[src/rtl/uart_pkg.sv]
// Shared UART constants and helpers used by the receive path and later UART blocks.
package uart_pkg;

    localparam int unsigned UART_DATA_W     = 8;
    localparam int unsigned UART_FIFO_DEPTH = 16;

    // Occupancy needs one extra bit so a full FIFO (count == depth) is representable.
    function automatic int unsigned count_width(input int unsigned depth);
        return $clog2(depth) + 1;
    endfunction

endpackage

[src/rtl/sync_ff.sv]
// Multi-flop synchroniser for a single asynchronous bit, with a configurable reset value.
module sync_ff #(
    parameter int unsigned STAGES    = 2,
    parameter logic        RESET_VAL = 1'b0
) (
    input  logic clk,
    input  logic rst,
    input  logic d,
    output logic q
);

    logic [STAGES-1:0] chain;

    always_ff @(posedge clk or posedge rst) begin
        if (rst) begin
            chain <= {STAGES{RESET_VAL}};
        end else begin
            chain <= {chain[STAGES-2:0], d};
        end
    end

    assign q = chain[STAGES-1];

endmodule

[src/rtl/uart_rx_fifo.sv]
// Receive FIFO: turns each rising edge of the UART byte-done strobe into one push of rx_data
// into a show-ahead FIFO with sticky overflow reporting.
module uart_rx_fifo
    import uart_pkg::*;
#(
    parameter int unsigned DEPTH       = UART_FIFO_DEPTH,
    parameter int unsigned SYNC_STAGES = 2
) (
    input  logic                          clk,
    input  logic                          rst,
    input  logic                          rx_status,
    input  logic [UART_DATA_W-1:0]        rx_data,
    output logic [UART_DATA_W-1:0]        out_data,
    output logic                          out_valid,
    input  logic                          out_ready,
    output logic [count_width(DEPTH)-1:0] count,
    output logic                          overflow,
    input  logic                          clr_ovf
);

    localparam int unsigned AW = $clog2(DEPTH);
    localparam int unsigned CW = count_width(DEPTH);
    localparam logic [CW-1:0] FULL_COUNT = CW'(DEPTH);

    logic                   rx_sync;
    logic                   rx_prev;
    logic                   push;
    logic                   pop;
    logic                   full;
    logic                   wr_en;
    logic                   ovf_set;
    logic [AW-1:0]          wr_ptr;
    logic [AW-1:0]          rd_ptr;
    logic [UART_DATA_W-1:0] mem [DEPTH];

    // Flops reset high so a strobe already high when reset releases is not seen as an edge.
    sync_ff #(
        .STAGES    (SYNC_STAGES),
        .RESET_VAL (1'b1)
    ) u_rx_sync (
        .clk (clk),
        .rst (rst),
        .d   (rx_status),
        .q   (rx_sync)
    );

    always_ff @(posedge clk or posedge rst) begin
        if (rst) begin
            rx_prev <= 1'b1;
        end else begin
            rx_prev <= rx_sync;
        end
    end

    assign push      = rx_sync & ~rx_prev;
    assign out_valid = (count != '0);
    assign pop       = out_valid & out_ready;
    assign full      = (count == FULL_COUNT);
    // A simultaneous pop frees a slot, so a push into a full FIFO is still accepted.
    assign wr_en     = push & (~full | pop);
    assign ovf_set   = push & full & ~pop;

    always_ff @(posedge clk) begin
        if (wr_en) begin
            mem[wr_ptr] <= rx_data;
        end
    end

    assign out_data = mem[rd_ptr];

    always_ff @(posedge clk or posedge rst) begin
        if (rst) begin
            wr_ptr   <= '0;
            rd_ptr   <= '0;
            count    <= '0;
            overflow <= 1'b0;
        end else begin
            if (wr_en) begin
                wr_ptr <= wr_ptr + AW'(1);
            end
            if (pop) begin
                rd_ptr <= rd_ptr + AW'(1);
            end
            unique case ({wr_en, pop})
                2'b10:   count <= count + CW'(1);
                2'b01:   count <= count - CW'(1);
                default: count <= count;
            endcase
            if (ovf_set) begin
                overflow <= 1'b1;
            end else if (clr_ovf) begin
                overflow <= 1'b0;
            end
        end
    end

endmodule

[config.mk]
export PLATFORM = asap7
export DESIGN_NAME = uart_rx_fifo
export DESIGN_NICKNAME = d
export VERILOG_FILES = /design/src/rtl/uart_pkg.sv /design/src/rtl/sync_ff.sv /design/src/rtl/uart_rx_fifo.sv
export SDC_FILE = /design/constraint.sdc
export NUM_CORES = 1
export LEC_CHECK = 0
export BUFFER_PORTS_ARGS = -buffer_cell BUFx2_ASAP7_75t_R
export CORE_AREA = 0.5 0.5 15 15.2
export CORNER = TC
export DETAILED_ROUTE_END_ITERATION = 8
export DIE_AREA = 0 0 15.5 15.7
export PLACE_DENSITY_LB_ADDON = 0.05
export SLEW_MARGIN = 20
export SYNTH_ARGS = -nofsm -noshare
export SYNTH_HDL_FRONTEND = slang
export SYNTH_SLANG_ARGS = --single-unit
[constraint.sdc]
# times in ps, capacitances in fF
create_clock -name clk -period 710 [get_ports clk]
set_input_delay 142 -clock clk [delete_from_list [all_inputs] [get_ports clk]]
set_output_delay 142 -clock clk [all_outputs]
set_load 2 [all_outputs]
== Word-level counts from Yosys, hierarchy flattened ==
Memory sizes are Yosys's and may differ from the RTL's.
Index checks and enable logic that the tools add are counted.

* Memories kept: 1
* Bits in registers: 17
* Bits in writable memories: 128
* Input port bits: 13

{| class="wikitable"
|+ Memories
! name !! words !! width !! read ports !! clocked after memory_dff !! wr ports !! RTL line !! source
|-
| mem || 16 || 8 || 1 || 0 || 1 || uart_rx_fifo.sv:34 || <nowiki>logic [UART_DATA_W-1:0] mem [DEPTH];</nowiki>
|}

* Reductions and logical operators: 3
* Add/subtract/negate cells: 4
* Equality and inequality tests: 3
* Bitwise gates (word level): 9
* Multiplexer cells: 5

{| class="wikitable"
|+ Operators by type and width
! kind !! count
|-
| $pmux 5 s2 || 1
|-
| $add 4x1->4 const B || 2
|-
| $add 5x1->5 const B || 1
|-
| $and 1x1->1 || 5
|-
| $eq 5x5->1 const B || 1
|-
| $reduce_bool 5->1 || 1
|-
| $sub 5x1->5 const B || 1
|-
| $mux 1 || 4
|-
| $reduce_bool 2->1 || 2
|-
| $not 1->1 || 3
|-
| $eq 2x1->1 const B || 1
|-
| $eq 2x2->1 const B || 1
|-
| $or 1x1->1 || 1
|}

== Depth between registers and ports, before layout ==
Gate-level depths: netlist of run 1.

* Depth after elaboration: 6
* Mapped depth: 10
* Mapped depth without buffers: 10

== Modules after synthesis ==
Synthesis of run 1 repeated with hierarchy kept, for this count alone.

* Cell total of the unflattened synthesis: 782
* Area total of the unflattened synthesis: 100.004 µm²

{| class="wikitable"
|+ Modules (own cells, without submodules)
! module !! area each (µm²) !! instances !! cells each
|-
| uart_rx_fifo || 98.984 || 1 || 776
|-
| sync_ff || 1.021 || 1 || 6
|}

== Least setup slack after synthesis of run 1 ==
Ideal clock, no wire load.

* Kind: input to register
* Start point: input port out_ready
* End point: register count[3]
* Required time: 701.4 ps
* Path slack: 306.2 ps
* Stages on the path: 10
* Arrival: 395.2 ps
* Library setup time: 8.6 ps
* Cells stage by stage: INVx1 > AO21x1 > AO21x1 > INVx2 > FAx1 > INVx1 > FAx1 > OR3x1 > OAI22x1 > XNOR2x2

* Word-level cells in the longest chain between the ends: 5
* Elaborated cells on any way between the ends: 7
* Classes of those cells: eq/ne: 2; mux: 1; bitwise: 3; reduce/logical: 1

{| class="wikitable"
|+ RTL lines
! element !! RTL line !! source
|-
| start: declaration || uart_rx_fifo.sv:15 || <nowiki>input logic out_ready,</nowiki>
|-
| $and 1x1->1 * || uart_rx_fifo.sv:57 || <nowiki>assign pop = out_valid & out_ready;</nowiki>
|-
| $or 1x1->1 || uart_rx_fifo.sv:60 || <nowiki>assign wr_en = push & (~full | pop);</nowiki>
|-
| $and 1x1->1 || uart_rx_fifo.sv:60 ||
|-
| $eq 2x1->1 / $eq 2x2->1 (equally long branches) || uart_rx_fifo.sv:84 || <nowiki>unique case ({wr_en, pop})</nowiki>
|-
| $pmux 5 s2 / $reduce_bool 2->1 (equally long branches) || n/a ||
|-
| end signal: assignment || uart_rx_fifo.sv:85 || <nowiki>2'b10: count <= count + CW'(1);</nowiki>
|-
| end signal: assignment || uart_rx_fifo.sv:86 || <nowiki>2'b01: count <= count - CW'(1);</nowiki>
|-
| end signal: assignment || uart_rx_fifo.sv:87 || <nowiki>default: count <= count;</nowiki>
|-
| end: declaration || uart_rx_fifo.sv:16 || <nowiki>output logic [count_width(DEPTH)-1:0] count,</nowiki>
|}

Every way passes the cells marked *; elsewhere a longest branch is shown, timed or not.
A chain may end at the register's enable or synchronous reset.

== Worst setup path in the final report of run 1 ==
* Start point: register rd_ptr[0]
* End point: output port out_data[5]

* Word-level cells in the longest chain between the ends: 1

{| class="wikitable"
|+ RTL lines
! element !! RTL line !! source
|-
| start: declaration || uart_rx_fifo.sv:33 || <nowiki>logic [AW-1:0] rd_ptr;</nowiki>
|-
| start signal: assignment || uart_rx_fifo.sv:82 || <nowiki>rd_ptr <= rd_ptr + AW'(1);</nowiki>
|-
| $mem_v2 16x8 || n/a ||
|-
| end: declaration || uart_rx_fifo.sv:13 || <nowiki>output logic [UART_DATA_W-1:0] out_data,</nowiki>
|}

No other way between the ends.

==> impl_metrics.toml, run 1 <==
[status]
status = "completed"

[critical_path]
rr_startpoint = "count[3]"
cp_slowest_cell = "DFFASRHQNx1"
crit_type = "register to output port"
r2r_slack_ps = 309
slowest_delay_ps = 60
arrival_ps = 420
r2r_end = "count[3]"
cp-start-kind = "register"
worstSetupEndpointType = "output port"
cp.required_ps = 568
cpMostUsedCell = "BUFx16f"
reg2reg_depth = 10
critPathMaxFanout = 35
cp_cell_sequence = "BUFx3 -> BUFx16f -> BUFx16f -> NAND2x1 -> OA211x2 -> OR4x1 -> AND3x1 -> BUFx2"

[global_routing]
grt_max_degree = 83
first_global_vias = 5845
grt.busiest_layer = "M2"
grt_pass1_wl_um = 3142
grt_usage = 0.1039
m4_usage = 0.02199
grt_overflow = 0
m3_usage = 0.2004
grtUsagem2 = 0.2619

[synth]
ys_warn_count = 1
postSynthRegisterBits = 145
synth_area_per_cell_um2 = 0.1301
synth_cell_types = 34
netlist_instances = 786
ys_seq_area_frac = 0.4279
synth.area.top_cells = "DFFHQNx1 (36%), NAND2x1 (11%), OA211x2 (7.5%)"
netlist.area_leader.share = 0.3649
yosysTopAreaCell = "DFFHQNx1"
syn_area_um2 = 102.3

[sta]
min_period_ps = 562.2
finalCritPeriodShare = 0.7918
slew_headroom = 0.4743
finalHoldViolations = 0
clock-skew-final_ps = 6.494
setup_tns_ps = 0
setup_violations = 0
tightest_slew_ps = 168.2
whs_ps = 46.70
slew_viol_final = 0
fmax_mhz = 1779
rsz0062_at_grt = "no"

[detailed_routing]
wl_per_cell_um = 2.231
viasPerCell = 7.269
detail-route-antenna-nets = 0
first_pass_iters = 4
drc = 0
vias = 6571
wl_m4_um = 141
wl_m2_um = 869
drt_iter0_markers = 133
wl_um = 2017
dr_wl_m3_um = 971

[min_path]
holdPathStages = 1
hold_start = "u_rx_sync.chain[0]"
min_path_type = "register to register"
hold-path-endpoint = "u_rx_sync.chain[1]"

[clock_network]
numCtsBuffers = 17
cts_tree = "done"
cts_max_level = 4
postCtsSetupBuffers = 0
clockBufferDepth = 2
cts_hold_buffers = 0
cts_resized = 0
path_clk_slew_ps = 16
clock-sinks = 145
root_buffer = "BUFx4"
clk_latency_ps = 85

[die]
die_x_um = 15.50
dieArea_um2 = 243.4
core_area_um2 = 210.2
die_h_um = 15.70
start_util = 0.4865
placementRows = 54
ios = 28

[cells_and_area]
final_common_cell = "NAND2x1"
nets = 798
area_growth_pct = 7.028
nFillCells = 1069
antenna_cells = 0
drive_gt1_frac = 0.2701
layout_common_cells = "NAND2x1 (132), DFFHQNx1 (128), INVx1 (84), OA211x2 (66), AO21x1 (65)"

[flow_run]
max-cap-violations = 0

[power]
p_leak_uw = 0.08415
power_density_nw_per_um2 = 12930
max-vdd-ir-drop_uv = 3840

[placement]
numPortBuffers = 27
dpl.hpwl_um = 1335
place_congestion = 0.5587
==> worst max path at each step <==
stage / startpoint / slack [ps] / depth (start not counted) / endpoint
floorplan: out_ready / 306 / 10 / count[3]
global placement: out_ready / 240 / 6 / mem[5][7]
detailed placement: out_ready / 235 / 6 / mem[5][0]
CTS: rd_ptr[0] / 152 / 5 / out_data[2]
global route: rd_ptr[0] / 143 / 8 / out_data[5]
finish: rd_ptr[0] / 148 / 8 / out_data[5]
==> power breakdown <==
part / switching, uW / total (uW) / internal (uW)
Sequential: 109 / 575 / 465
Combinational: 257 / 567 / 311
Clock: 107 / 274 / 167
==> cell type report <==
class	instances	area, um2	share of cell area
sequential	145	43.77	0.3998
multi-input combinational	483	48.29	0.4411
timing repair buffer	34	3.106	0.02837
clock buffer	24	5.336	0.04875
tap	108	3.149	0.02877
tie	17	0.7436	0.006793
clock inverter	8	1.341	0.01225
inverter	85	3.732	0.03410
==> worst max-delay path, delay by kind of cell (launching register included) <==
| family | cells | cell delay, ps |
|---|---|---|
| buffers and inverters | 4 | 131 |
| AND/OR/NAND/NOR | 3 | 77 |
| flip-flops | 1 | 60 |
| AO/OA/AOI/OAI | 1 | 38 |
==> layer usage <==
metal | share of wire | vias to the layer above
M1 | - | 2580
M5 | 0.017 | 0
M3 | 0.48 | 330
M6 | 0 | 0
M4 | 0.070 | 33
M2 | 0.43 | 3628
M7 | 0 | -
==> cells by family after synthesis <==
family                   Yosys count  synth area share
flip-flops                       145            0.4279
AO/OA/AOI/OAI                    215            0.2234
adder cells (fa/ha/maj)            2          0.003991
AND/OR/NAND/NOR                  257            0.2306
buffers and inverters            157           0.09950
other                              1         0.0004277
XOR/XNOR                           9           0.01411
==> state kept, by name (all words and copies together), names as in the netlist <==
register and flops:
rd_ptr 4, overflow 1, u_rx_sync.chain 2, mem 128, wr_ptr 4, rx_prev 1
count 5
==> metrics by stage <==
| step | util | cells | setup WS (ps) | cell area (um2) | power (uW) |
|---|---|---|---|---|---|
| after detailed placement | 0.4848 | 868 | 235.1 | 101.9 | 1138 |
| after floorplan | - | 802 | 306.2 | 103.0 | 1071 |
| after CTS | 0.5166 | 900 | 152.0 | 108.6 | 1409 |
| after global routing | 0.5207 | 904 | 143.0 | 109.5 | 1461 |
| final | 0.5207 | 904 | 147.8 | 109.5 | 1416 |
| after global placement | 0.4848 | 868 | 240.2 | 101.9 | 1135 |
==> cell usage after synthesis (all sizes together) <==
cell type    n
OAI22        1
AND5         3
XNOR2        8
NOR2        62
DFFASRHQN   17
DFFHQN     128
AOI21        2
AOI211       1
OA211       66
AO211        1
OR4         13
XOR2         1
AND2         1
OR2          3
NAND2      134
AND4         9
OR5          1
TIEHI        1
BUF         72
AO21        69
OAI21       18
OA21        49
OA33         8
OR3         10
AND3        21
INV         85
FA           2
Note: power is estimated with default switching activity, not from simulation.
==> inputs of run 2 (changes only) <==
==> constraint.sdc (replaced) <==
# times in ps, capacitances in fF
create_clock -name clk -period 464 [get_ports clk]
set_input_delay 92.8 -clock clk [delete_from_list [all_inputs] [get_ports clk]]
set_output_delay 92.8 -clock clk [all_outputs]
set_load 2 [all_outputs]
==> impl_metrics.toml, run 2 (synthesized netlist as in run 1, its figures left out) <==
[cells_and_area]
nets = 798
antenna_cells = 0
largest_register = "mem"
finalNonFillerCells = 904
largestRegisters = "mem (128), count (5)"
largest_reg_flops = 128
nFillCells = 1087
final_common_cell = "NAND2x1"
area_growth_pct = 6.928
final_area_um2 = 109.4
layout_common_cells = "NAND2x1 (130), DFFHQNx1 (128), INVx1 (83), OA211x2 (66), AO21x1 (65)"
drive_gt1_frac = 0.2739

[clock_network]
cts_max_level = 4
numCtsBuffers = 17
postCtsSetupBuffers = 0
root_buffer = "BUFx4"
path_clk_slew_ps = 17
clock-sinks = 145
cts_tree = "done"
clockBufferDepth = 2
clk_latency_ps = 85

[sta]
finalHoldViolations = 0
tightest_slew_ps = 163.9
slew_headroom = 0.4879
setup_tns_ps = 0
finalCritPeriodShare = 0.9787
fmax_mhz = 2202
setup_violations = 0
min_period_ps = 454.1
finalWorstSetupSlack_ps = 9.896
clock-skew-final_ps = 6.858
slew_viol_final = 0

[placement]
dp_cells = 871
numPortBuffers = 27
placed_cell_area_um2 = 102.3
dpl.hpwl_um = 1258
place_congestion = 0.5486
dp_slack_ps = 67.68

[power]
switchingPower_uw = 712.8
power.internal_uw = 1464
max-vdd-ir-drop_uv = 4988
p_sw_frac = 0.3274
clockPowerShare = 0.198
power_density_nw_per_um2 = 19910
p_seq_frac = 0.404
pwr-share-comb = 0.398
p_leak_uw = 0.08477

[critical_path]
r2r_slack_ps = 62
cp.required_ps = 371
arrival_ps = 361
crit_type = "register to output port"
slowest_delay_ps = 82
reg2reg_depth = 10
path_buf_inv = 2
cp_cell_sequence = "BUFx10 -> NAND2x1 -> OA211x2 -> OA33x2 -> AND3x1 -> BUFx2"
cp_slowest_cell = "DFFASRHQNx1"
r2r_end = "count[3]"
cp-start-kind = "register"
worstSetupEndpointType = "output port"
cp_top_family = "flip-flops"
rr_startpoint = "count[3]"
critPathMaxFanout = 41

[global_routing]
grt_overflow = 0
grt_usage = 0.1013
grt_max_degree = 83
grt_pass1_wl_um = 3085
first_global_vias = 5902

[die]
start_util = 0.4865
placementRows = 54
core_area_um2 = 210.2
ios = 28
die_h_um = 15.70
die_x_um = 15.50
dieArea_um2 = 243.4

[detailed_routing]
vias = 6629
drc = 0
detail-route-antenna-nets = 0
first_pass_iters = 4
wl_per_cell_um = 2.219
drt_iter0_markers = 194
wl_um = 2006
viasPerCell = 7.333

[min_path]
min_path_type = "input pin to register"
hold_start = "rx_status"
holdPathStages = 1
hold-path-endpoint = "u_rx_sync.chain[0]"

[flow_run]
max-cap-violations = 0

[status]
status = "completed"
run 2: cell types whose count changed in the layout (fill, tap and decap cells not counted), sizes merged:
cell / before / now
CKINVDC: 2 / 0
INV: 91 / 93
run 2: timing repair:
item,4_1_cts,5_1_grt
gates resized for setup,1,10
hold buffers,0,0
gates cloned,0,1
setup endpoints to repair,1,8
pin swaps,0,9
run 2: area by class of cell:
class	instances	area, um2	share of cell area
clock buffers	24	5.876	0.05373
clock inverters	8	0.6124	0.005599
inverters	85	3.762	0.03440
multi-input cells	483	48.41	0.4426
flip-flops and latches	145	43.77	0.4002
well taps	108	3.149	0.02880
tie cells	17	0.7436	0.006799
repair buffers	34	3.047	0.02786
run 2: how the worst max path moves through the flow:
stage | depth (start not counted) | startpoint | slack, ps | end
3_5_place_dp | 10 | count[3] | 68 | count[3]
6_report | 6 | rd_ptr[1] | 10 | out_data[5]
4_1_cts | 5 | rd_ptr[0] | 3 | out_data[7]
3_3_place_gp | 11 | out_ready | 78 | count[3]
5_1_grt | 6 | rd_ptr[1] | -0.3 | out_data[5]
2_1_floorplan | 10 | count[3] | 96 | count[3]
run 2: per-stage QoR:
step | power, uW | hold slack [ps] | utilization
2_1_floorplan | 1639 | 46.63 | -
3_3_place_gp | 1732 | 47.15 | 0.4866
3_5_place_dp | 1740 | 48.91 | 0.4866
4_1_cts | 2167 | 7.319 | 0.5176
5_1_grt | 2247 | 1.161 | 0.5203
6_report | 2177 | 7.723 | 0.5203
run 2: power by group through the flow:
stage,registers [uW],clock network [uW],logic (uW)
after floorplan,857,0,783
after global placement,886,0,846
after detailed placement,888,0,852
after CTS,876,435,856
after global routing,892,447,908
final,879,431,867
run 2: metal layers:
metal | wire length [um] | global-route usage
M2 | 893 | 0.2552
M3 | 935 | 0.1938
M4 | 148 | 0.02553
M5 | 28 | 0.01955
M6 | 0 | 0
M7 | 0 | 0
run 2: worst register-to-register path: stages, from the launching register on:
cell	delay, ps
DFFASRHQNx1	72
AND4x2	55
AO21x1	43
AO21x1	36
INVx2	21
FAx1	32
INVx1	23
FAx1	33
OR3x1	28
OAI22x1	14
XNOR2x2	31
==> inputs of run 3 (changes only) <==
--- a/config.mk
+++ b/config.mk
@@ -5,11 +5,12 @@
 export SDC_FILE = /design/constraint.sdc
 export NUM_CORES = 1
 export LEC_CHECK = 0
+export ABC_AREA = 1
 export BUFFER_PORTS_ARGS = -buffer_cell BUFx2_ASAP7_75t_R
-export CORE_AREA = 0.5 0.5 15 15.2
+export CORE_AREA = 0.5 0.5 19.4 19.6
 export CORNER = TC
 export DETAILED_ROUTE_END_ITERATION = 8
-export DIE_AREA = 0 0 15.5 15.7
+export DIE_AREA = 0 0 19.9 20.1
 export PLACE_DENSITY_LB_ADDON = 0.05
 export SLEW_MARGIN = 20
 export SYNTH_ARGS = -nofsm -noshare
==> impl_metrics.toml, run 3 <==
[status]
status = "completed"

[cells_and_area]
largest_reg_flops = 128
largest_register = "mem"
post-route-util = 0.3721
layout_common_cells = "NOR2x1 (273), AOI21x1 (152), INVx1 (150), DFFHQNx1 (128), AO21x1 (98)"
area_growth_pct = 7.842
final_common_cell = "NOR2x1"
drive_gt1_frac = 0.1616
nets = 1085
antenna_cells = 0
largestRegisters = "mem (128), count (5)"

[clock_network]
clockBufferDepth = 2
clk_latency_ps = 87
clock-sinks = 145
cts_max_level = 4
root_buffer = "BUFx4"
path_clk_slew_ps = 18
cts_tree = "done"
numCtsBuffers = 17

[min_path]
hold_start = "rx_status"
hold-path-endpoint = "u_rx_sync.chain[0]"
min_path_type = "input pin to register"
holdPathStages = 1

[flow_run]
max-cap-violations = 0

[die]
ios = 28
die_x_um = 19.90
core_area_um2 = 356.2
dieArea_um2 = 400.0
die_h_um = 20.10
placementRows = 70
start_util = 0.3450

[synth]
synth_area_per_cell_um2 = 0.1172
synth_ff_type = "DFFHQNx1"
ys_warn_count = 1
netlist.area_leader.share = 0.3037
yosysTopAreaCell = "DFFHQNx1"
synth-async-reset-ratio = 0.1172
synth_cell_types = 28
synth.most_common_cell = "NOR2x1"
postSynthRegisterBits = 145
ys_seq_area_frac = 0.3562
syn_area_um2 = 122.9
netlist_top_cells_count = "NOR2x1 (273), AOI21x1 (152), INVx1 (151)"
netlist_instances = 1049
synth.area.top_cells = "DFFHQNx1 (30%), NOR2x1 (19%), AOI21x1 (14%)"

[critical_path]
cp.required_ps = 371
arrival_ps = 355
crit_type = "register to output port"
r2r_end = "count[3]"
rr_startpoint = "count[4]"
worstSetupEndpointType = "output port"
cp-start-kind = "register"
reg2reg_depth = 11
critPathMaxFanout = 19
r2r_slack_ps = 69

[sta]
slew_headroom = 0.4677
rsz0062_at_grt = "yes"
fmax_mhz = 2232
finalHoldViolations = 0
clock-skew-final_ps = 7.197
tightest_slew_ps = 170.3
finalCritPeriodShare = 0.9656
slew_viol_final = 0
min_period_ps = 448.0
setup_violations = 0

[global_routing]
grt_usage = 0.09078
grt_max_degree = 76
grt_overflow = 0
grt_pass1_wl_um = 4309
first_global_vias = 7316

[detailed_routing]
wl_per_cell_um = 2.382
drt_iter0_markers = 84
first_pass_iters = 2
vias = 7973
viasPerCell = 6.519
detail-route-antenna-nets = 0
wl_um = 2913
drc = 0

[placement]
numPortBuffers = 27
dpl.hpwl_um = 1868
place_congestion = 0.5271

[power]
p_leak_uw = 0.09844
total_power_uw = 2429
max-vdd-ir-drop_uv = 3694
power_density_nw_per_um2 = 18330
-- run 3: worst max path at each step --
stage / startpoint / to / slack (ps) / cells past startpoint
5_1_grt: rd_ptr[0] / out_data[7] / -5 / 8
4_1_cts: rd_ptr[0] / out_data[7] / 3 / 7
3_5_place_dp: count[4] / count[3] / 67 / 11
6_report: rd_ptr[0] / out_data[4] / 16 / 8
2_1_floorplan: count[3] / count[3] / 100 / 12
3_3_place_gp: count[4] / count[3] / 68 / 11
-- run 3: layout make-up --
cell class / count / area (um2)
Tie cell: 17 / 0.7436
Multi-Input combinational cell: 681 / 66.91
Timing Repair Buffer: 56 / 4.855
Clock buffer: 26 / 5.045
Fill cell: 1861 / 223.7
Tap cell: 140 / 4.082
Inverter: 152 / 6.692
Sequential cell: 145 / 43.77
Clock inverter: 6 / 0.4374
-- run 3: critical path, stage by stage, from the launching register on --
cell	delay (ps)
DFFASRHQNx1	78
INVx3	24
BUFx4f	36
AO21x1	30
OA21x2	26
AOI21x1	14
NAND2x1	15
NAND2x1	15
BUFx2	23
-- run 3: where the power goes --
group,internal (uW),leakage (uW),switching [uW]
registers,703,0.0322,109
clock network,226,0.00791,153
logic,508,0.0583,731
-- run 3: logic make-up (layout without fill, tap and decap cells) --
kind of cell / after synthesis / count (layout) / share of synthesized area
AO/OA/AOI/OAI: 291 / 291 / 0.2495
XOR/XNOR: 8 / 8 / 0.01044
adder cells (fa/ha/maj): 2 / 2 / 0.003322
buffers and inverters: 222 / 240 / 0.09906
flip-flops: 145 / 145 / 0.3562
other: 1 / 17 / 0.0003559
AND/OR/NAND/NOR: 380 / 380 / 0.2812
-- run 3: repair_timing --
action                                  CTS  global route
hold buffers                              0             0
setup buffers                             0             1
resized for setup                         2             6
hold endpoints to repair                  0             0
endpoints found under the setup margin    2             8
gates cloned                              0             1
-- run 3: metal layers --
layer | part of all wire | routed length (um) | vias to the layer above | track usage
M1 | - | - | 3255 | -
M2 | 0.48 | 1394 | 4478 | 0.2343
M3 | 0.47 | 1379 | 202 | 0.1751
M4 | 0.036 | 104 | 38 | 0.01632
M5 | 0.012 | 35 | 0 | 0.01731
M6 | 0 | 0 | 0 | 0
M7 | 0 | 0 | - | 0
-- run 3: metrics by stage --
step           std cells  cell area [um2]  hold slack, ps  TNS (ps)  setup WS, ps
5_1_grt             1223            132.5       0.0007216    -8.490        -5.217
3_5_place_dp        1189            126.7           47.36         0         67.02
2_1_floorplan       1065            123.6           46.63         0         99.59
4_1_cts             1221            132.2           2.495         0         2.584
3_3_place_gp        1189            126.7           46.80         0         67.63
6_report            1223            132.5           6.137         0         15.96
